`src/rtl/can_rx_fifo.sv`:
```
// rtl/can_rx_fifo.sv - CAN receive FIFO: whole-frame byte store, per-frame length queue, overrun tracking
module can_rx_fifo #(
  parameter int DEPTH      = 64,
  parameter int INFO_DEPTH = 16,
  parameter int MAX_LEN    = 13
) (
  input  logic       clk,
  input  logic       rst,
  input  logic       reset_mode,
  input  logic       wr_en,
  input  logic [7:0] wr_data,
  input  logic       frame_done,
  input  logic       frame_abort,
  input  logic       release_buffer,
  input  logic       clear_data_overrun,
  input  logic [3:0] rd_offset,
  output logic [7:0] rd_data,
  output logic [3:0] rx_frame_len,
  output logic       rx_buffer_status,
  output logic [4:0] msg_count,
  output logic       data_overrun
);
  localparam int AW = $clog2(DEPTH);
  localparam int IW = $clog2(INFO_DEPTH);

  logic [7:0]    mem  [DEPTH];
  logic [3:0]    info [INFO_DEPTH];
  logic [AW-1:0] wr_ptr, frame_start, rd_ptr;
  logic [AW:0]   byte_cnt;
  logic [3:0]    cur_len;
  logic          ovr_pending;
  logic [IW-1:0] info_wr, info_rd;

  logic          active, fifo_full, frame_full, wr_req, wr_ok, ovr_set, ovr_next;
  logic          commit, abort, discard, push, rel;
  logic [3:0]    pend_len, head_len, rel_len, disc_len;
  logic [AW:0]   byte_cnt_nxt;

  // The same-cycle write is folded into the pending frame before commit is judged.
  always_comb begin
    active     = !reset_mode;
    fifo_full  = (byte_cnt == (AW+1)'(DEPTH)) || (msg_count == 5'(INFO_DEPTH));
    frame_full = (cur_len == 4'(MAX_LEN));
    wr_req     = active && wr_en && !frame_abort;
    wr_ok      = wr_req && !fifo_full && !frame_full;
    ovr_set    = wr_req && fifo_full && !frame_full;
    pend_len   = cur_len + 4'(wr_ok);
    ovr_next   = ovr_pending || ovr_set;
    commit     = active && frame_done && !frame_abort;
    abort      = active && frame_abort;
    discard    = abort || (commit && ovr_next);
    push       = commit && !ovr_next && (pend_len != 4'd0);
    rel        = active && release_buffer && (msg_count != 5'd0);
    head_len   = info[info_rd];
    rel_len    = rel ? head_len : 4'd0;
    disc_len   = discard ? pend_len : 4'd0;
    byte_cnt_nxt = byte_cnt + (AW+1)'(wr_ok) - (AW+1)'(disc_len) - (AW+1)'(rel_len);
  end

  always_ff @(posedge clk or negedge rst) begin
    if (!rst) begin
      wr_ptr      <= '0;
      frame_start <= '0;
      rd_ptr      <= '0;
      byte_cnt    <= '0;
      cur_len     <= '0;
      ovr_pending <= 1'b0;
      info_wr     <= '0;
      info_rd     <= '0;
      msg_count   <= '0;
    end else if (reset_mode) begin
      wr_ptr      <= '0;
      frame_start <= '0;
      rd_ptr      <= '0;
      byte_cnt    <= '0;
      cur_len     <= '0;
      ovr_pending <= 1'b0;
      info_wr     <= '0;
      info_rd     <= '0;
      msg_count   <= '0;
    end else begin
      wr_ptr      <= discard ? frame_start : wr_ptr + AW'(wr_ok);
      if (push)
        frame_start <= wr_ptr + AW'(wr_ok);
      byte_cnt    <= byte_cnt_nxt;
      cur_len     <= (commit || abort) ? 4'd0 : pend_len;
      ovr_pending <= (commit || abort) ? 1'b0 : ovr_next;
      if (push)
        info_wr <= info_wr + 1'b1;
      if (rel) begin
        info_rd <= info_rd + 1'b1;
        rd_ptr  <= rd_ptr + AW'(head_len);
      end
      msg_count   <= msg_count + 5'(push) - 5'(rel);
    end
  end

  // Set beats clear when both land on the same edge.
  always_ff @(posedge clk or negedge rst) begin
    if (!rst)
      data_overrun <= 1'b0;
    else if (commit && ovr_next)
      data_overrun <= 1'b1;
    else if (clear_data_overrun)
      data_overrun <= 1'b0;
  end

  always_ff @(posedge clk) begin
    if (wr_ok)
      mem[wr_ptr] <= wr_data;
    if (push)
      info[info_wr] <= pend_len;
  end

  always_comb begin
    rx_buffer_status = (msg_count != 5'd0);
    rx_frame_len     = rx_buffer_status ? info[info_rd] : 4'd0;
    rd_data          = (rx_buffer_status && (rd_offset < rx_frame_len))
                       ? mem[rd_ptr + AW'(rd_offset)] : 8'h00;
  end
endmodule

```
`config.mk`:
```
export PLATFORM = asap7
export DESIGN_NAME = can_rx_fifo
export DESIGN_NICKNAME = d
export VERILOG_FILES = /design/src/rtl/can_rx_fifo.sv
export SDC_FILE = /design/constraint.sdc
export NUM_CORES = 1
export LEC_CHECK = 0
export BUFFER_PORTS_ARGS = -buffer_cell BUFx2_ASAP7_75t_R
export CELL_PAD_IN_SITES_DETAIL_PLACEMENT = 0
export CELL_PAD_IN_SITES_GLOBAL_PLACEMENT = 1
export CORE_ASPECT_RATIO = 0.7
export CORE_MARGIN = 1
export CORE_UTILIZATION = 40
export CORNER = TC
export DETAILED_ROUTE_END_ITERATION = 7
export GPL_ROUTABILITY_DRIVEN = 0
export HOLD_SLACK_MARGIN = 15.0
export MAX_ROUTING_LAYER = M5
export PLACE_DENSITY = 0.69
export SYNTH_ARGS = -nofsm -noshare
export SYNTH_HDL_FRONTEND = slang
export SYNTH_SLANG_ARGS = --single-unit
export TNS_END_PERCENT = 100
```
`constraint.sdc`:
```
# times in ps, capacitances in fF
create_clock -name clk -period 1000 [get_ports clk]
set_clock_uncertainty 20 [all_clocks]
set_input_delay 200 -clock clk [delete_from_list [all_inputs] [get_ports clk]]
set_output_delay 200 -clock clk [all_outputs]
set_load 0.5 [all_outputs]
```
==> results of run 1 <==
==> critical path, cell delays in order <==
cell and delay [ps]:
BUFx2 18, XNOR2x2 40, BUFx10 31, AND2x2 106, AO21x1 29, AOI211x1 22
AO21x1 32, OA211x2 32, OR3x1 19, AND4x1 36, BUFx2 22
==> cell usage after synthesis (2+ instances only) <==
cell type    count  share of area [%]
AND2x2         203                4.0
AND3x1          52                1.0
AND4x1          21               0.48
AND4x2           2              0.052
AND5x1           5               0.13
AND5x2           4               0.26
AO21x1         599                 12
AO21x2           3              0.069
AO221x1          9               0.30
AO32x1           2              0.052
AOI211x1        48                1.9
AOI21x1         82                2.2
BUFx2          288                4.7
BUFx3           24               0.47
BUFx6f          15               0.49
DFFASRHQNx1     44                3.8
DFFHQNx1       576                 38
FAx1            13               0.60
INVx1           93               0.92
INVx2            2              0.026
MAJx2            3              0.089
NAND2x1        265                5.2
NAND2x2          2              0.066
NOR2x1         431                8.5
NOR2x2           2              0.066
OA211x2        190                5.0
OA21x2         181                4.2
OAI21x1         11               0.29
OR2x2          102                2.0
OR3x1           84                1.7
OR4x1           10               0.23
OR5x1            5               0.13
XNOR2x1          3               0.12
XNOR2x2         26               0.94
XOR2x2           8               0.29
==> cell families (layout without fill, tap and decap cells) <==
family | Yosys count | in the layout | synth area share, %
AND/OR/NAND/NOR | 1192 | 1192 | 24.0
AO/OA/AOI/OAI | 1127 | 1127 | 25.7
flip-flops | 620 | 620 | 41.5
buffers and inverters | 424 | 226 | 6.71
XOR/XNOR | 37 | 37 | 1.34
adder cells (fa/ha/maj) | 16 | 16 | 0.686
other | 1 | 44 | 0.00984
==> layer usage <==
| metal | global-route usage, % | wire length (um) |
|---|---|---|
| M4 | 1.75 | 654 |
| M6 | - | 0 |
| M7 | - | 0 |
| M5 | 1.10 | 138 |
| M2 | 26.7 | 4960 |
| M3 | 16.7 | 4340 |
==> worst max-delay path by stage <==
| stage | to | slack, ps | depth (start not counted) |
|---|---|---|---|
| 3_3_place_gp | rd_data[4] | 125 | 14 |
| 5_1_grt | rd_data[5] | 95 | 14 |
| 6_report | rd_data[1] | -21 | 11 |
| 4_1_cts | rd_data[5] | 121 | 14 |
| 2_1_floorplan | rd_data[4] | 233 | 12 |
| 3_5_place_dp | rd_data[5] | 123 | 14 |
==> sequential cells by signal, indices dropped and copies added (netlist names) <==
name          count
info_wr           4
mem             512
frame_start       6
info_rd           4
ovr_pending       1
rd_ptr            6
msg_count         5
data_overrun      1
info             64
cur_len           4
wr_ptr            6
byte_cnt          7
==> through the flow <==
step                utilization (%)  hold WS, ps  setup TNS [ps]
finish                         40.6         39.9            -114
global route                   40.6         42.2               0
CTS                            40.5         38.7               0
detailed placement             39.3         38.1               0
global placement               39.3         38.1               0
floorplan                         -         34.7               0
==> final cells by class <==
type                       instances  area [um^2]
clock buffer                      53         12.9
inverter                          95         4.23
fill                            5417          658
tap                              258         7.52
clock inverter                     6        0.816
tie                               44         1.92
timing repair buffer              72         6.97
sequential                       620          185
multi-input combinational       2372          230
==> report_power, final <==
part	switching (mW)	internal (mW)
sequential	0.0627	0.843
combinational	0.625	0.568
clock	0.264	0.270
total	0.951	1.68
==> results.tsv, run 1 <==
stage	metric	value	unit
flow_run	cap_violations	0	
global_routing	grt_max_degree	138	
synthesis	yosysSeqAreaShare	41.5	%
timing	relSlewSlack	-113	%
routing	num_vias	28925	
routing	dr.pass1.iters	4	
place	placed_area	435	um^2
floorplanning	die_y	29.9	um
power	powerDensity	5860	nW/um^2
power	peakVddDrop	3.72	mV
routing	first_iter_violations	700	
critical_path	ff2ff_path_depth	15	
critical_path	critPathRequiredTime	780	ps
cts	holdBufCountCts	0	
status	status	complete, but fails checks	
global_routing	gr-usage-all-layers	12.3	%
finish	final_common_cell	AO21x1	
global_routing	grt_pass1_wl	14900	um
cts	clk_latency	97	ps
finish	finalInstanceArea	449	um^2
routing	routed_wirelength	10100	um
floorplanning	die-area	1250	um^2
finish	final_layout_size_suffix_gt1_share	26.5	%
cts	numClockSinks	620	
place	post-place-ws	123	ps
critical_path	crit_start	rd_offset[0]	
cts	cts.clk_slew.worst_paths	17	ps
timing	setup_viol_count_final	8	
timing	period_minus_slack	1021	ps
place	place_inst	3460	
critical_path	crit_path_start_kind	primary input	
synthesis	synth.distinct_cells	44	
cts	clockRootBuffer	BUFx8	
timing	worstMarginPinSlew	682	ps
worst_hold_path	hold_path.class	flop to flop	
finish	instances_no_fill	3520	
timing	slew_viol_final	114	
worst_hold_path	hold_path_depth	1	
cts	cts_buffers	34	
floorplanning	die_x	41.8	um
floorplanning	io_pins	39	
synthesis	synth_area_per_cell	0.130	um^2
routing	postRouteAntennaNets	0	
timing	fin_crit_sh	102	%
critical_path	reg2reg_slack	246	ps
timing	hold_viol	0	
cts	clockBufferDepth	3	
place	io_buffers	38	
place	dpl.hpwl	6160	um
timing	rsz0062_at_grt	no	
critical_path	r2r-start	info_rd[0]	
cts	postCtsSetupRepairBufs	0	
routing	vias_per_cell	8.22	
cts	cts_tree	done	
power	p_total	2.63	mW
global_routing	grt_overflow	0	
floorplanning	num_rows	103	
global_routing	first_global_vias	24146	
timing	clock.fmax	980	MHz
timing	setup_ws	-20.6	ps
worst_hold_path	min-delay-start	data_overrun	
worst_hold_path	whs_endpoint	data_overrun	
synthesis	yosysWarningCount	1	
finish	diodes	0	
critical_path	crit_path_end_kind	output pin	
critical_path	critPathMaxFanout	137	
status	violations	slew limit, setup timing	
finish	final_cell_mix	AO21x1, DFFHQNx1, NOR2x1	
synthesis	synthFlopType	DFFHQNx1	
critical_path	criticalPathCategory	primary input to output pin	
synthesis	synth-seq-cells	620	
finish	nets	3272	
synthesis	synthArstFlopShare	7.10	%
floorplanning	core	1110	um^2
critical_path	r2r-end	byte_cnt[5]	
routing	drc	0	
cts	cts_resized	0	
finish	area_growth_syn_to_layout	1.01	%
critical_path	arrival	801	ps
synthesis	netlist_area	445	um^2
floorplanning	start_util	40.2	%
cts	h-tree-depth	2	
synthesis	syn_inst	3417	
power	power.leakage	409	nW
routing	wl_per_cell	2.87	um
Note: power is estimated with default switching activity, not from simulation.
==> inputs of run 2 (changes only) <==
CORE_ASPECT_RATIO = not set   (was 0.7)
MAX_ROUTING_LAYER = not set   (was M5)
==> run 2 against run 1 <==
The run now ends clean. Fmax increased by 14%. Combinational power about the same. Global-route usage decreased by 2.7 points. Critical path depth increased by 3. Sequential cell count unchanged. Total power increased by 2.4%. Worst hold slack got worse by 2.5 ps. Sequential share of layout area decreased by 0.37 points.
==> results.tsv, run 2 (synthesis results as in run 1) <==
stage	metric	value	unit	change
routing	first_iter_violations	634		-9.4%
finish	diodes	0		unchanged
routing	topRoutingLayerUsed	M5		
routing	wl_m4	669	um	+2.3%
finish	largestRegisters	mem (512), info (64), byte_cnt (7)		
cts	cts_resized	0		unchanged
cts	cts_buffers	36		+5.9%
global_routing	first_global_vias	24953		+3.3%
critical_path	crit_path_start_kind	primary input		
cts	numClockSinks	620		unchanged
global_routing	grt_pass1_wl	14800	um	-0.22%
critical_path	r2r-end	byte_cnt[5]		
floorplanning	die-area	1250	um^2	-0.18%
finish	final_common_cell	AO21x1		
timing	setup_tns	0	ps	+114 ps
global_routing	grt_max_degree	137		-0.72%
routing	postRouteAntennaNets	0		unchanged
finish	final_layout_size_suffix_gt1_share	26.8	%	+0.31 points
critical_path	crit_path_end_kind	output pin		
routing	num_vias	28807		-0.41%
finish	top_register	mem		
place	dpl.hpwl	6200	um	+0.77%
critical_path	critPathRequiredTime	780	ps	about the same
critical_path	crit_start	rd_offset[0]		
finish	nets	3285		+0.40%
cts	clk_latency	95	ps	-2 ps
floorplanning	die_x	35.3	um	-16%
power	power.leakage	413	nW	+1.1%
place	io_buffers	38		unchanged
timing	relSlewSlack	23.8	%	+140 points
finish	finalInstanceArea	453	um^2	+0.91%
worst_hold_path	min-delay-start	data_overrun		
flow_run	cap_violations	0		unchanged
timing	hold_viol	0		unchanged
finish	area_growth_syn_to_layout	1.93	%	
timing	setup_viol_count_final	0		-8
worst_hold_path	hold_path_depth	1		unchanged
cts	cts_tree	done		
routing	routed_wirelength	10000	um	-0.68%
critical_path	criticalPathCategory	primary input to output pin		
floorplanning	start_util	40.2	%	+0.076 points
worst_hold_path	whs_endpoint	data_overrun		
timing	rsz0062_at_grt	no		
floorplanning	core	1100	um^2	-0.19%
critical_path	r2r-start	info_rd[0]		
cts	postCtsSetupRepairBufs	0		unchanged
finish	final_cell_mix	AO21x1, DFFHQNx1, NOR2x1		
global_routing	grt_overflow	0		unchanged
cts	holdBufCountCts	0		unchanged
timing	worstMarginPinSlew	244	ps	-438 ps
timing	clock.fmax	1120	MHz	+14%
floorplanning	num_rows	123		+19%
routing	drc	0		unchanged
worst_hold_path	hold_path.class	flop to flop		
cts	h-tree-depth	2		unchanged
timing	period_minus_slack	892	ps	-129 ps
critical_path	reg2reg_slack	260	ps	+14 ps
routing	dr.pass1.iters	4		unchanged
finish	largest_register_ffs	512		unchanged
floorplanning	die_y	35.3	um	+18%
status	status	completed		
critical_path	arrival	672	ps	-129 ps
floorplanning	io_pins	39		unchanged
cts	clockRootBuffer	BUFx8		
timing	slew_viol_final	0		-100%
timing	fin_crit_sh	89.2	%	-13 points
routing	wl_per_cell	2.80	um	-2.5%
critical_path	critPathMaxFanout	74		-46%
cts	cts.clk_slew.worst_paths	16	ps	about the same
power	powerDensity	5950	nW/um^2	+1.4%
routing	routed-wl-m3	4920	um	+13%
cts	clockBufferDepth	3		unchanged
routing	vias_per_cell	8.04		-2.2%
routing	wl_m2	4310	um	-13%
power	peakVddDrop	3.17	mV	-15%
place	placed_area	438	um^2	+0.64%
critical_path	ff2ff_path_depth	15		unchanged
global_routing	gr-usage-all-layers	9.51	%	-2.7 points
## run 2: changes by cell type in the layout (fill, tap and decap cells not counted)
cell | before | now
BUFx24 | 1 | 4
BUFx3 | 21 | 28
BUFx6f | 9 | 14
INVx5 | 0 | 1
BUFx4f | 7 | 3
INVx3 | 4 | 6
CKINVDCx11 | 1 | 0
BUFx2 | 43 | 42
BUFx16f | 30 | 32
## run 2: power breakdown
| group | internal [mW] | switching [mW] | leakage, nW |
|---|---|---|---|
| sequential | 0.843 | 0.0620 | 130 |
| clock | 0.315 | 0.266 | 23.7 |
| combinational | 0.565 | 0.643 | 259 |
## run 2: layout make-up
cell class | count | area [um^2]
Clock buffer | 54 | 14.8
Clock inverter | 8 | 0.685
Fill cell | 5448 | 652
Inverter | 95 | 4.23
Multi-Input combinational cell | 2372 | 230
Sequential cell | 620 | 185
Tap cell | 308 | 8.98
Tie cell | 44 | 1.92
Timing Repair Buffer | 83 | 7.87
## run 2: how the worst max path moves through the flow
stage                            end  slack, ps
after floorplan           rd_data[4]        233
after global placement    rd_data[6]        154
after detailed placement  rd_data[6]        149
after CTS                 rd_data[6]        148
after global routing      rd_data[5]         98
final                     rd_data[6]        108
## run 2: per-layer routing
metal / track usage, % / vias up
M7: 0 / -
M6: 0 / 0
M5: 1.13 / 0
M4: 1.94 / 103
M3: 19.6 / 1204
M2: 23.5 / 16413
M1: - / 11087
## run 2: per-stage QoR
step                      utilization, %  total power [mW]  std cells  worst slack [ps]  hold WS [ps]
after CTS                           41.0              2.70       3584               148          37.1
after global placement              39.6              2.14       3522               154          37.2
after floorplan                        -              1.94       3460               233          34.7
final                               41.0              2.69       3584               108          37.4
after global routing                41.0              2.78       3584              97.6          38.3
after detailed placement            39.6              2.13       3522               149          37.4
## run 2: critical path: stages
cell and delay (ps):
BUFx2 19, INVx1 14, NOR2x1 16, FAx1 28
INVx1 19, FAx1 46, BUFx3 28, BUFx10 30
OA211x2 79, OR3x1 30, OA211x2 36, OR3x1 30
AND4x1 27, BUFx2 25
==> inputs of run 3 (changes only) <==
CORE_ASPECT_RATIO = 2   (was not set)
==> run 3 against run 2 <==
Sequential power shrank 0.6%. First-iteration DRC count is 16% lower. Setup slack worse by 7.3 ps. Final cell count grew 0.81%. Non-clock buffer count is 5 lower. Register-to-register slack gained 17 ps. Total power rose by 1.3%. Utilization increased by 0.23 points. Sequential share of layout area is 0.28 points lower. Via count is 0.17% higher.
==> results.tsv, run 3 (synthesis results as in run 1) <==
stage	metric	value	unit	change
floorplanning	die-area	1260	um^2	+0.65%
timing	setup_viol_count_final	0		unchanged
timing	setup_ws	101	ps	-7.29 ps
timing	slew_viol_final	0		unchanged
finish	largest_register_ffs	512		unchanged
cts	clk_latency	94	ps	about the same
critical_path	criticalPathCategory	primary input to output pin		
timing	relSlewSlack	20.9	%	-2.8 points
critical_path	critPathMaxFanout	45		-39%
finish	nets	3274		-0.33%
critical_path	arrival	679	ps	+7 ps
finish	diodes	0		unchanged
routing	wl_per_cell	2.99	um	+7.0%
worst_hold_path	hold_path.class	flop to flop		
critical_path	crit_start	rd_offset[0]		
cts	cts_resized	0		unchanged
cts	h-tree-depth	1		-1
floorplanning	start_util	40.2	%	-0.051 points
critical_path	crit_path_start_kind	primary input		
cts	holdBufCountCts	0		unchanged
power	peakVddDrop	2.64	mV	-17%
power	powerDensity	5980	nW/um^2	+0.60%
global_routing	grt_pass1_wl	15600	um	+5.3%
floorplanning	die_y	49.1	um	+39%
global_routing	grt_max_degree	90		-34%
critical_path	critPathRequiredTime	780	ps	about the same
global_routing	grt_overflow	0		unchanged
cts	clockRootBuffer	BUFx16f		
place	post-place-ws	119	ps	-29.8 ps
timing	hold_viol	0		unchanged
floorplanning	core	1110	um^2	+0.13%
timing	hold_slack	38.1	ps	+0.710 ps
power	power.leakage	416	nW	+0.60%
place	io_buffers	38		unchanged
timing	setup_tns	0	ps	unchanged
routing	dr.pass1.iters	4		unchanged
timing	rsz0062_at_grt	no		
cts	cts.clk_slew.worst_paths	19	ps	+2 ps
floorplanning	io_pins	39		unchanged
global_routing	gr-usage-all-layers	10.1	%	+0.58 points
finish	final_common_cell	AO21x1		
finish	final_layout_size_suffix_gt1_share	26.6	%	-0.25 points
routing	postRouteAntennaNets	0		unchanged
place	dpl.hpwl	7130	um	+15%
global_routing	first_global_vias	25115		+0.65%
cts	postCtsSetupRepairBufs	0		unchanged
timing	worstMarginPinSlew	253	ps	+9.00 ps
flow_run	cap_violations	0		unchanged
critical_path	r2r-start	info_rd[0]		
floorplanning	die_x	25.6	um	-28%
timing	fin_crit_sh	89.9	%	+0.73 points
cts	cts_tree	done		
cts	numClockSinks	620		unchanged
routing	vias_per_cell	7.99		-0.63%
timing	period_minus_slack	899	ps	+7.30 ps
finish	largestRegisters	mem (512), info (64), byte_cnt (7)		
status	status	completed		
cts	clockBufferDepth	3		unchanged
cts	cts_buffers	30		-17%
worst_hold_path	min-delay-start	data_overrun		
floorplanning	num_rows	174		+41%
finish	area_growth_syn_to_layout	2.62	%	
finish	final_cell_mix	AO21x1, DFFHQNx1, NOR2x1		
routing	first_iter_violations	530		-16%
routing	drc	0		unchanged
routing	num_vias	28857		+0.17%
timing	clock.fmax	1110	MHz	-0.81%
routing	routed_wirelength	10800	um	+7.9%
critical_path	crit_path_end_kind	output pin		
finish	top_register	mem		
-- run 3: cell count changes in the layout (fill, tap and decap cells not counted), sizes merged --
cell	previous run	this run
BUF	137	122
CKINVDC	0	4
-- run 3: final cells by class --
cell class | count | area [um^2]
Tap cell | 348 | 10.1
Clock inverter | 12 | 2.10
Fill cell | 5292 | 650
Tie cell | 44 | 1.92
Sequential cell | 620 | 185
Timing Repair Buffer | 78 | 7.32
Clock buffer | 44 | 15.8
Inverter | 95 | 4.23
Multi-Input combinational cell | 2372 | 230
-- run 3: worst max-delay path, stage by stage --
cell     delay [ps]
BUFx2            19
INVx1            14
NOR2x1           16
FAx1             56
BUFx6f           43
INVx4            44
BUFx6f           63
AO21x1           33
AO221x1          31
OA211x2          36
OR3x1            35
AND4x1           22
BUFx2            20
-- run 3: through the flow --
stage | power (mW) | area [um^2] | std cells | util [%]
finish | 2.73 | 456 | 3613 | 41.2
global route | 2.81 | 456 | 3613 | 41.2
CTS | 2.74 | 456 | 3613 | 41.2
detailed placement | 2.12 | 438 | 3557 | 39.6
global placement | 2.12 | 438 | 3557 | 39.6
floorplan | 1.94 | 446 | 3460 | -
-- run 3: worst paths after layout --
| check | to | slack [ps] | depth (start not counted) |
|---|---|---|---|
| setup / recovery | rd_data[0] | 101 | 13 |
| hold / removal | data_overrun | 38 | 1 |
| setup reg to reg | byte_cnt[5] | 277 | 16 |
| hold reg to reg | data_overrun | 38 | 1 |
| max in group asynchronous | frame_start[0] | 775 | 2 |
| min in group asynchronous | rd_ptr[0] | 110 | 2 |
-- run 3: per-layer routing --
layer  part of all wire, %  GRT usage [%]  vias up  routed length, um
M6                       0              0        0                  0
M1                       -              -    11065                  -
M7                       0              0        -                  0
M5                     2.0           1.70        0                220
M2                      36           20.6    16643               3860
M4                     4.6          0.996       95                500
M3                      58           24.8     1054               6240
-- run 3: report_power, final --
part	total (mW)	internal (mW)	switching [mW]
Combinational	1.20	0.555	0.643
Sequential	0.901	0.842	0.0590
Clock	0.630	0.361	0.269
